$ cat src/rtl/dual_slope_pkg.sv
// dual_slope_pkg
// Shared types and constants for the dual-slope ADC sequencer:
//   - state_t : sequencer states (IDLE, AZ, INT, DEINT)
//   - CH_VM / CH_REF / CH_ZR : bit positions of the switch enables in ch
//   - CH_ENC_* : one-hot switch pattern driven in each state
//   - ch_of() : maps a state to its switch pattern
package dual_slope_pkg;

    typedef enum logic [1:0] {
        ST_IDLE  = 2'd0,
        ST_AZ    = 2'd1,
        ST_INT   = 2'd2,
        ST_DEINT = 2'd3
    } state_t;

    localparam int CH_VM  = 0;
    localparam int CH_REF = 1;
    localparam int CH_ZR  = 2;

    localparam logic [2:0] CH_ENC_IDLE  = 3'(1 << CH_ZR);
    localparam logic [2:0] CH_ENC_AZ    = 3'(1 << CH_ZR);
    localparam logic [2:0] CH_ENC_INT   = 3'(1 << CH_VM);
    localparam logic [2:0] CH_ENC_DEINT = 3'(1 << CH_REF);

    function automatic logic [2:0] ch_of(input state_t s);
        case (s)
            ST_AZ:    return CH_ENC_AZ;
            ST_INT:   return CH_ENC_INT;
            ST_DEINT: return CH_ENC_DEINT;
            default:  return CH_ENC_IDLE;
        endcase
    endfunction

endpackage

$ cat src/rtl/dual_slope_cnt.sv
// dual_slope_cnt
// Phase counter shared by all timed phases of the sequencer. Counts up by one
// every cycle unless cleared; tc flags that the count equals the runtime limit.
// Ports:
//   clk    - system clock
//   reset  - synchronous active-high reset (count -> 0)
//   clr    - synchronous clear (count -> 0 on next edge)
//   limit  - terminal value compared against the current count
//   cnt    - current count
//   tc     - cnt == limit
module dual_slope_cnt
    import dual_slope_pkg::*;
#(
    parameter int CNT_W = 12
) (
    input  logic             clk,
    input  logic             reset,
    input  logic             clr,
    input  logic [CNT_W-1:0] limit,
    output logic [CNT_W-1:0] cnt,
    output logic             tc
);

    always_ff @(posedge clk) begin
        if (reset) begin
            cnt <= '0;
        end else if (clr) begin
            cnt <= '0;
        end else begin
            cnt <= cnt + CNT_W'(1);
        end
    end

    assign tc = (cnt == limit);

endmodule

$ cat src/rtl/dual_slope_ctrl.sv
// dual_slope_ctrl
// Control sequencer for a dual-slope integrating ADC front end. Steps the
// analog switch bank through auto-zero, fixed-time integration and reference
// de-integration, counts the de-integration time and hands the signed-magnitude
// result to the consumer with a valid/ack handshake.
//
// Build option: DUAL_SLOPE_AUTOZERO_EN
//   defined   - an auto-zero phase of N_AZ cycles precedes integration
//   undefined - IDLE goes straight to integration; N_AZ has no effect
//
// Ports:
//   clk, reset          - clock and synchronous active-high reset
//   iniciar             - start request, sampled in IDLE
//   vint_z, vint_pos    - comparator: integrator at zero / integrator positive
//   ack                 - consumer has taken the result
//   ch[2:0]             - one-hot switch enables: [0] input, [1] ref, [2] zero
//   ref_neg             - 1 selects the negative reference during de-integration
//   busy                - conversion in progress
//   valid               - result/negative/overrange hold a fresh result
//   result              - de-integration cycle count
//   negative            - input polarity of the result
//   overrange           - de-integration hit the timeout
//
// state | meaning
// ------+---------------------------------------------------------------
// IDLE  | waiting for iniciar; zero switch closed
// AZ    | auto-zero for N_AZ cycles (only with DUAL_SLOPE_AUTOZERO_EN)
// INT   | integrate input for N_INT cycles; latch polarity on last cycle
// DEINT | de-integrate reference until zero crossing or T_MAX-1
module dual_slope_ctrl
    import dual_slope_pkg::*;
#(
    parameter int CNT_W = 12,
    parameter int N_INT = 2048,
    parameter int T_MAX = 4096,
    parameter int N_AZ  = 256
) (
    input  logic             clk,
    input  logic             reset,
    input  logic             iniciar,
    input  logic             vint_z,
    input  logic             vint_pos,
    input  logic             ack,
    output logic [2:0]       ch,
    output logic             ref_neg,
    output logic             busy,
    output logic             valid,
    output logic [CNT_W-1:0] result,
    output logic             negative,
    output logic             overrange
);

    localparam logic [CNT_W-1:0] LIM_AZ    = CNT_W'(N_AZ - 1);
    localparam logic [CNT_W-1:0] LIM_INT   = CNT_W'(N_INT - 1);
    localparam logic [CNT_W-1:0] LIM_DEINT = CNT_W'(T_MAX - 1);

    state_t           state;
    logic [CNT_W-1:0] cnt;
    logic [CNT_W-1:0] cnt_lim;
    logic             cnt_tc;
    logic             cnt_clr;

    always_comb begin
        cnt_lim = LIM_DEINT;
        case (state)
            ST_AZ:   cnt_lim = LIM_AZ;
            ST_INT:  cnt_lim = LIM_INT;
            default: cnt_lim = LIM_DEINT;
        endcase
    end

    // Clear whenever a phase ends so every phase starts from zero, and clear
    // on a DEINT exit as well so the count never rolls past T_MAX-1.
    assign cnt_clr = (state == ST_IDLE) || cnt_tc ||
                     ((state == ST_DEINT) && vint_z);

    dual_slope_cnt #(
        .CNT_W (CNT_W)
    ) u_cnt (
        .clk   (clk),
        .reset (reset),
        .clr   (cnt_clr),
        .limit (cnt_lim),
        .cnt   (cnt),
        .tc    (cnt_tc)
    );

    always_ff @(posedge clk) begin
        if (reset) begin
            state     <= ST_IDLE;
            ch        <= CH_ENC_IDLE;
            ref_neg   <= 1'b0;
            busy      <= 1'b0;
            valid     <= 1'b0;
            result    <= '0;
            negative  <= 1'b0;
            overrange <= 1'b0;
        end else begin
            // ack drops valid unless a later branch writes a new result.
            if (ack) begin
                valid <= 1'b0;
            end

            case (state)
                ST_IDLE: begin
                    if (iniciar) begin
                        valid <= 1'b0;
                        busy  <= 1'b1;
`ifdef DUAL_SLOPE_AUTOZERO_EN
                        state <= ST_AZ;
                        ch    <= ch_of(ST_AZ);
`else
                        state <= ST_INT;
                        ch    <= ch_of(ST_INT);
`endif
                    end
                end

`ifdef DUAL_SLOPE_AUTOZERO_EN
                ST_AZ: begin
                    if (cnt_tc) begin
                        state <= ST_INT;
                        ch    <= ch_of(ST_INT);
                    end
                end
`endif

                ST_INT: begin
                    if (cnt_tc) begin
                        ref_neg <= vint_pos;
                        state   <= ST_DEINT;
                        ch      <= ch_of(ST_DEINT);
                    end
                end

                ST_DEINT: begin
                    // Zero crossing takes priority over the timeout.
                    if (vint_z || cnt_tc) begin
                        result    <= cnt;
                        negative  <= ref_neg;
                        overrange <= ~vint_z;
                        valid     <= 1'b1;
                        busy      <= 1'b0;
                        state     <= ST_IDLE;
                        ch        <= ch_of(ST_IDLE);
                    end
                end

                default: begin
                    state <= ST_IDLE;
                    ch    <= ch_of(ST_IDLE);
                    busy  <= 1'b0;
                end
            endcase
        end
    end

endmodule

$ cat config.mk
export PLATFORM = asap7
export DESIGN_NAME = dual_slope_ctrl
export DESIGN_NICKNAME = d
export VERILOG_FILES = /design/src/rtl/dual_slope_pkg.sv /design/src/rtl/dual_slope_cnt.sv /design/src/rtl/dual_slope_ctrl.sv
export SDC_FILE = /design/constraint.sdc
export NUM_CORES = 1
export LEC_CHECK = 0
export BUFFER_PORTS_ARGS = -buffer_cell BUFx4_ASAP7_75t_R
export CAP_MARGIN = 20
export CELL_PAD_IN_SITES_DETAIL_PLACEMENT = 0
export CELL_PAD_IN_SITES_GLOBAL_PLACEMENT = 1
export CORE_ASPECT_RATIO = 2
export CORE_MARGIN = 2
export CORE_UTILIZATION = 35
export CORNER = BC
export CTS_CLUSTER_SIZE = 14
export DETAILED_ROUTE_END_ITERATION = 10
export HOLD_SLACK_MARGIN = 3.0
export PLACE_DENSITY_LB_ADDON = 0.3
export SYNTH_ARGS = -nofsm -noshare
export SYNTH_HDL_FRONTEND = slang
export SYNTH_SLANG_ARGS = --single-unit
$ cat constraint.sdc
# times in ps, capacitances in fF
create_clock -name clk -period 620 [get_ports clk]
set_input_delay 93 -clock clk [delete_from_list [all_inputs] [get_ports clk]]
set_output_delay 93 -clock clk [all_outputs]
set_load 3 [all_outputs]
==> results.yml, run 1 <==
routing:
  wl_um: 425
  vias_per_cell: 5.16
  dr.pass1.iters: 2
  wl_m4_um: 29
  drt_iter0_markers: 26
  drc: 0
  detail-route-antenna-nets: 0
  vias: 1389
  wl_m2_um: 139
  drt-wirelength-per-cell_um: 1.58
  dr_wl_m3_um: 241
placed_design:
  gp_congestion: 0.536
  dp_hpwl_um: 346
  io_buffer_count: 25
  placed_cells: 261
global_route:
  grt-ovfl-total: 0
  grt_pass1_wl_um: 678
  first_global_vias: 1388
  grt_max_degree: 25
  grtUsageTotal: 0.0376
clocking:
  postCtsHoldBufs: 0
  numCtsBuffers: 5
  cts_tree: "built"
  cts_max_path_buffers: 2
  path_clk_slew_ps: 15
  cts_setup_buffers: 0
  clock_sinks: 33
  cts_resized: 0
  clk_latency_ps: 41
  cts_root_buf: "BUFx4"
  h-tree-depth: 2
sta:
  slew_violations: 0
  worst_pin_slew_ps: 75.5
  max_freq_mhz: 4010
  finalSetupViolations: 0
  hold_viol_final: 0
  skew_ps: 2.21
  post-route-period-util: 0.403
  setup-tns-final_ps: 0
  relSlewSlack: 0.764
  period_needed_ps: 250
  grt_setup_unrepaired: "no"
hold_path:
  min_path_type: "reg2reg"
die:
  dieArea_sq_um: 145
  start_util: 0.366
  die_w_um: 9.58
  core_region_area_sq_um: 59.5
  row_count: 40
  die_h_um: 15.2
  io_pins: 26
layout:
  antenna_cells: 0
  areaGrowthSynthToFinish_pct: 21.1
  finalCoreUtilization: 0.444
  finalNonFillerCells: 269
  num-nets-final: 194
  layout-drive-gt1-share: 0.354
power_and_ir_drop:
  vdd.ir_drop.worst_mv: 2.96
  switching_power_mw: 0.0321
  comb_power_share: 0.066
  p_seq_frac: 0.576
  power.leakage_nw: 16.7
  pwr-share-clk: 0.359
  powerDensity_nw_per_um2: 5440
  p_int_mw: 0.111
  swShare: 0.224
yosys:
  ys_ff_latch: 33
  syn_area_per_cell_sq_um: 0.132
  netlist_instances: 165
  netlist_area_sq_um: 21.8
  synth_area_leader_cell: "DFFHQNx1"
  synth_flop_cell: "DFFHQNx1"
  yosysMostFrequentCell: "DFFHQNx1"
  synth_area_leaders: "DFFHQNx1 44%, NAND2x1 9.2%, OA211x2 7.5%"
  ys_seq_area_frac: 0.442
  synthesis.nets: 171
  yosys.cell_types.count: 26
  synth.top_cells.by_count: "33 x DFFHQNx1, 23 x INVx1, 23 x NAND2x1, 14 x OA211x2, 11 x AND3x1"
  ys_async_sr_fraction: 0
  yosys_warnings: 1
  synth_top_area_share: 0.442
worst_setup_path:
  cp.required_ps: 659
  crit_path_end_kind: "flop"
  max_stage_delay_ps: 53
  critPathKind: "reg2reg"
  critPathArrivalTime_ps: 289
  path_buf_inv: 0
  crit_fanout: 24
  crit_chain: "OR5x2 > OR5x2 > NOR2x2 > OA21x2 > NAND2x1 > OA211x2"
  startpoint_type: "flop"
  crit_family: "simple AND/OR/NAND/NOR gates"
  critPathMostFrequentCell: "OR5x2"
  critPathSlowestCell: "DFFHQNx1"
  reg2reg_slack_ps: 370
status:
  status: "completed"
job:
  drv_cap: 0
==> logic make-up after synthesis <==
logic type	after synthesis	synth area share
AO/OA/AOI/OAI	34	0.174
XOR/XNOR	4	0.0295
buffers and inverters	32	0.0924
AND/OR/NAND/NOR	62	0.262
flip-flops	33	0.442
==> power by group through the flow <==
| stage | Clock (mW) | Sequential (mW) | Combinational (mW) |
|---|---|---|---|
| CTS | 0.0522 | 0.0827 | 0.00956 |
| global route | 0.0548 | 0.0827 | 0.00986 |
| detailed placement | 0 | 0.0854 | 0.00954 |
| global placement | 0 | 0.0853 | 0.00948 |
| floorplan | 0 | 0.0848 | 0.00754 |
| finish | 0.0515 | 0.0827 | 0.00943 |
==> per-layer routing <==
metal	GRT usage	share of wire	up-vias
M1	-	-	587
M2	0.0598	0.33	733
M3	0.0860	0.57	53
M4	0.0191	0.068	16
M5	0.0162	0.033	0
M6	0	0	0
M7	0	0	-
==> per-stage QoR <==
step	cell area [sq um]	power, mW	hold slack, ps	setup WS [ps]
floorplan	21.8	0.0924	43.5	383
global placement	25.7	0.0948	44.4	373
detailed placement	25.7	0.0949	45.6	367
CTS	26.4	0.144	45.9	372
global route	26.4	0.147	47.8	364
finish	26.4	0.144	45.5	370
==> worst min-delay path, stage by stage (launching register included) <==
cell	delay [ps]
DFFHQNx1	38
OR3x1	13
AOI21x1	6
==> layout make-up <==
class / instances / area [sq um]
Fill cell: 340 / 33.1
Multi-Input combinational cell: 100 / 10.1
Sequential cell: 33 / 9.62
Timing Repair Buffer: 25 / 2.55
Tap cell: 80 / 2.33
Inverter: 23 / 1.01
Clock buffer: 8 / 0.729
==> path summary, 6_finish.rpt <==
path / from / to / cells after the start
min: valid / valid / 2
max reg2reg: u_cnt.cnt[0] / result[6] / 6
min reg2reg: valid / valid / 2
max: u_cnt.cnt[0] / result[6] / 6
==> sequential cells by signal, indices dropped and copies added, names as in the netlist <==
name,count
overrange,1
ref_neg,1
ch,3
state,1
result,12
negative,1
busy,1
valid,1
u_cnt.cnt,12
==> placed cells by master, fill, tap and decap left out, drive strengths merged, types with 3 or more instances in the layout <==
cell / Yosys / layout
DFFHQN: 33 / 33
BUF: 9 / 33
INV: 23 / 23
NAND2: 23 / 23
OA211: 14 / 14
AND3: 11 / 11
OR3: 9 / 9
NOR2: 9 / 9
AO21: 7 / 7
OAI21: 5 / 5
OA21: 4 / 4
AND2: 4 / 4
OR2: 3 / 3
Power figures use the tool's default switching activity.
==> run 2: changes to the inputs <==
Clock period 620 ps to 249 ps, I/O delays scaled along.
==> run 2 against run 1 <==
Against the previous run: sequential power is 150% higher; maximum frequency is 7.2% higher; clock-buffer cell count stayed put; largest power group unchanged; critical path type unchanged; final area is 3.9% higher; critical endpoint is now result[2].
==> results.yml, run 2 (same netlist as run 1, synthesis figures left out) <==
global_route:
  grt_pass1_wl_um: 675
  grt-ovfl-total: 0
  grt_max_degree: 25
  first_global_vias: 1487
  grtUsageTotal: 0.0370
hold_path:
  holdPathStages: 2
  min_path_type: "in2reg"
clocking:
  clock_sinks: 33
  clk_latency_ps: 41
  postCtsHoldBufs: 0
  cts_resized: 0
  path_clk_slew_ps: 15
  cts_root_buf: "BUFx4"
  numCtsBuffers: 5
  cts_max_path_buffers: 2
  cts_setup_buffers: 0
  h-tree-depth: 2
  cts_tree: "built"
routing:
  drt-wirelength-per-cell_um: 1.49
  vias: 1472
  dr_wl_m3_um: 238
  dr.pass1.iters: 2
  detail-route-antenna-nets: 0
  wl_m4_um: 32
  vias_per_cell: 5.29
  drc: 0
  drt_iter0_markers: 37
  wl_m2_um: 128
  wl_um: 413
status:
  status: "completed"
die:
  dieArea_sq_um: 145
  core_region_area_sq_um: 59.5
  io_pins: 26
  die_h_um: 15.2
  die_w_um: 9.58
  row_count: 40
  start_util: 0.366
layout:
  reg_top3: "result (12), u_cnt.cnt (12), ch (3)"
  final_common_cell: "DFFHQNx1"
  areaGrowthSynthToFinish_pct: 25.9
  layout_common_cells: "33 x DFFHQNx1, 30 x BUFx4, 23 x INVx1, 23 x NAND2x1, 14 x OA211x2"
  num-nets-final: 203
  finalCoreUtilization: 0.461
  stdcell_area_sq_um: 27.4
  layout-drive-gt1-share: 0.384
  antenna_cells: 0
sta:
  setup-tns-final_ps: 0
  worst_pin_slew_ps: 73.4
  max_freq_mhz: 4290
  finalSetupViolations: 0
  grt_setup_unrepaired: "no"
  relSlewSlack: 0.771
  setup_ws_ps: 16.1
  post-route-period-util: 0.935
  period_needed_ps: 233
  hold_viol_final: 0
  skew_ps: 2.44
  slew_violations: 0
worst_setup_path:
  critPathKind: "reg2reg"
  cp.required_ps: 288
  reg2reg_slack_ps: 16
  crit_fanout: 24
  crit_path_end_kind: "flop"
  critPathArrivalTime_ps: 272
  worst_r2r_path_depth: 6
  startpoint_type: "flop"
job:
  drv_cap: 0
power_and_ir_drop:
  power.leakage_nw: 18.2
  vdd.ir_drop.worst_mv: 12.2
  finalPower_mw: 0.393
  powerDensity_nw_per_um2: 14300
placed_design:
  postPlaceCellArea_sq_um: 26.4
  gp_congestion: 0.541
  preCtsSetupSlack_ps: 11.4
  io_buffer_count: 25
  dp_hpwl_um: 341
[run 2: worst paths after layout]
kind | startpoint | to
max | u_cnt.cnt[4] | result[2]
min | reset | valid
max reg2reg | u_cnt.cnt[4] | result[2]
min reg2reg | valid | valid
[run 2: worst max-delay path: stages, from the launching register on]
cell and delay, ps:
DFFHQNx1 38, OR5x2 47, OR5x2 49, NOR2x2 11, OA21x2 43, NAND2x1 10, OA211x2 28
[run 2: area by class of cell]
class	count	area, sq um
well taps	80	2.33
multi-input cells	100	10.1
flip-flops and latches	33	9.62
fillers	300	32.1
clock buffers	8	0.977
repair buffers	34	3.34
inverters	23	1.01
[run 2: stage by stage]
stage | cells | hold WS [ps]
2_1_floorplan | 165 | 43.5
3_3_place_gp | 270 | 44.3
3_5_place_dp | 270 | 44.8
4_1_cts | 278 | 9.72
5_1_grt | 278 | 9.03
6_report | 278 | 10.8
[run 2: layer usage]
layer	global-route usage	part of all wire	vias up
M1	-	-	605
M2	0.0578	0.31	790
M3	0.0837	0.58	61
M4	0.0213	0.077	16
M5	0.0156	0.031	0
M6	0	0	0
M7	0	0	-
[run 2: power breakdown]
group / leakage [nW] / switching (mW) / internal [mW]
sequential: 5.40 / 0.00147 / 0.202
clock: 0.783 / 0.0685 / 0.0941
combinational: 12.0 / 0.0143 / 0.0127
==> run 3: changes to the inputs <==
Settings changed: PLACE_DENSITY set to 0.75, PLACE_DENSITY_LB_ADDON 0.3 to unset.
==> run 3 against run 2 <==
Against the previous run: critical path depth stayed put; via count is 2.9% lower; clock power is 8% higher; maximum frequency is 2.2% higher; clock-buffer cell count stayed put; sequential share of layout area is 0.28 points lower; hold slack worse by 0.40 ps; total power is 3.4% higher; register-to-register slack better by 5 ps; largest cell class unchanged.
==> results.yml, run 3 (same netlist as run 1, synthesis figures left out) <==
layout:
  finalNonFillerCells: 279
  num-nets-final: 204
  reg_top3: "result (12), u_cnt.cnt (12), ch (3)"
  antenna_cells: 0
  final_common_cell: "DFFHQNx1"
  layout-drive-gt1-share: 0.387
  areaGrowthSynthToFinish_pct: 26.9
  n_fill_cell: 325
  layout_common_cells: "33 x DFFHQNx1, 30 x BUFx4, 23 x INVx1, 23 x NAND2x1, 14 x OA211x2"
sta:
  skew_ps: 2.77
  relSlewSlack: 0.803
  worst_pin_slew_ps: 62.9
  grt_setup_unrepaired: "no"
  max_freq_mhz: 4390
  slew_violations: 0
  period_needed_ps: 228
  finalSetupViolations: 0
  setup-tns-final_ps: 0
  post-route-period-util: 0.915
  hold_viol_final: 0
  hold_ws_ps: 10.4
routing:
  wl_m2_um: 134
  wl_um: 393
  dr.pass1.iters: 2
  vias: 1429
  drt_iter0_markers: 52
  drc: 0
  vias_per_cell: 5.12
  drt-wirelength-per-cell_um: 1.41
  dr_wl_m3_um: 210
  wl_m4_um: 23
  detail-route-antenna-nets: 0
clocking:
  cts_max_path_buffers: 2
  clk_latency_ps: 41
  cts_resized: 0
  cts_setup_buffers: 0
  clock_sinks: 33
  path_clk_slew_ps: 16
  cts_root_buf: "BUFx4"
  cts_tree: "built"
  h-tree-depth: 2
  numCtsBuffers: 5
  postCtsHoldBufs: 0
global_route:
  grt_pass1_wl_um: 640
  grtUsageTotal: 0.0345
  first_global_vias: 1443
  grt-ovfl-total: 0
  grt_max_degree: 25
die:
  die_h_um: 15.2
  core_region_area_sq_um: 59.5
  row_count: 40
  start_util: 0.366
  dieArea_sq_um: 145
  io_pins: 26
  die_w_um: 9.58
worst_setup_path:
  crit_fanout: 11
  crit_path_end_kind: "flop"
  critPathArrivalTime_ps: 267
  critPathKind: "reg2reg"
  cp.required_ps: 288
  startpoint_type: "flop"
hold_path:
  min_path_type: "in2reg"
power_and_ir_drop:
  finalPower_mw: 0.407
  powerDensity_nw_per_um2: 14700
  power.leakage_nw: 18.5
  vdd.ir_drop.worst_mv: 10.6
placed_design:
  placed_cells: 271
  gp_congestion: 0.491
  dp_hpwl_um: 320
  io_buffer_count: 25
status:
  status: "completed"
job:
  drv_cap: 0
run 3: cell count changes in the layout (fill, tap and decap cells not counted), sizes merged:
| cell | before | now |
|---|---|---|
| BUF | 42 | 43 |
run 3: stage by stage:
| stage | setup slack (ps) | utilization | instance area (sq um) |
|---|---|---|---|
| global placement | 21.1 | 0.447 | 26.6 |
| CTS | 22.2 | 0.465 | 27.6 |
| floorplan | 11.7 | - | 21.8 |
| detailed placement | 19.4 | 0.447 | 26.6 |
| finish | 21.2 | 0.465 | 27.6 |
| global route | 15.9 | 0.465 | 27.6 |
run 3: cell type report:
cell class	instances	area (sq um)	share of cell area
inverters	23	1.01	0.0364
multi-input cells	100	10.1	0.367
flip-flops and latches	33	9.62	0.348
clock buffers	8	1.05	0.0380
well taps	80	2.33	0.0844
repair buffers	35	3.48	0.126
run 3: power breakdown:
group          leakage, nW  total [mW]  switching (mW)  internal [mW]
clock                0.881       0.176          0.0694          0.107
sequential            5.40       0.204         0.00182          0.202
combinational         12.2      0.0264          0.0137         0.0127
total                 18.5       0.407          0.0848          0.322
run 3: final timing paths:
| check | start | endpoint | slack [ps] | cells past startpoint |
|---|---|---|---|---|
| worst min register to register | valid | valid | 46 | 2 |
| worst min-delay path | reset | valid | 10 | 2 |
| worst max-delay path | u_cnt.cnt[4] | u_cnt.cnt[11] | 21 | 6 |
| worst max register to register | u_cnt.cnt[4] | u_cnt.cnt[11] | 21 | 6 |
run 3: critical path: stages (launching register included):
cell	delay, ps
DFFHQNx1	39
OR5x2	47
OR3x4	38
OR2x2	24
NOR2x2	18
NOR2x1	32
AND2x2	26
run 3: layer usage:
metal / GRT usage / share of wire / vias to the layer above
M1: - / - / 607
M4: 0.0159 / 0.059 / 21
M6: 0 / 0 / 0
M7: 0 / 0 / -
M3: 0.0719 / 0.53 / 51
M2: 0.0602 / 0.34 / 750
M5: 0.0200 / 0.059 / 0
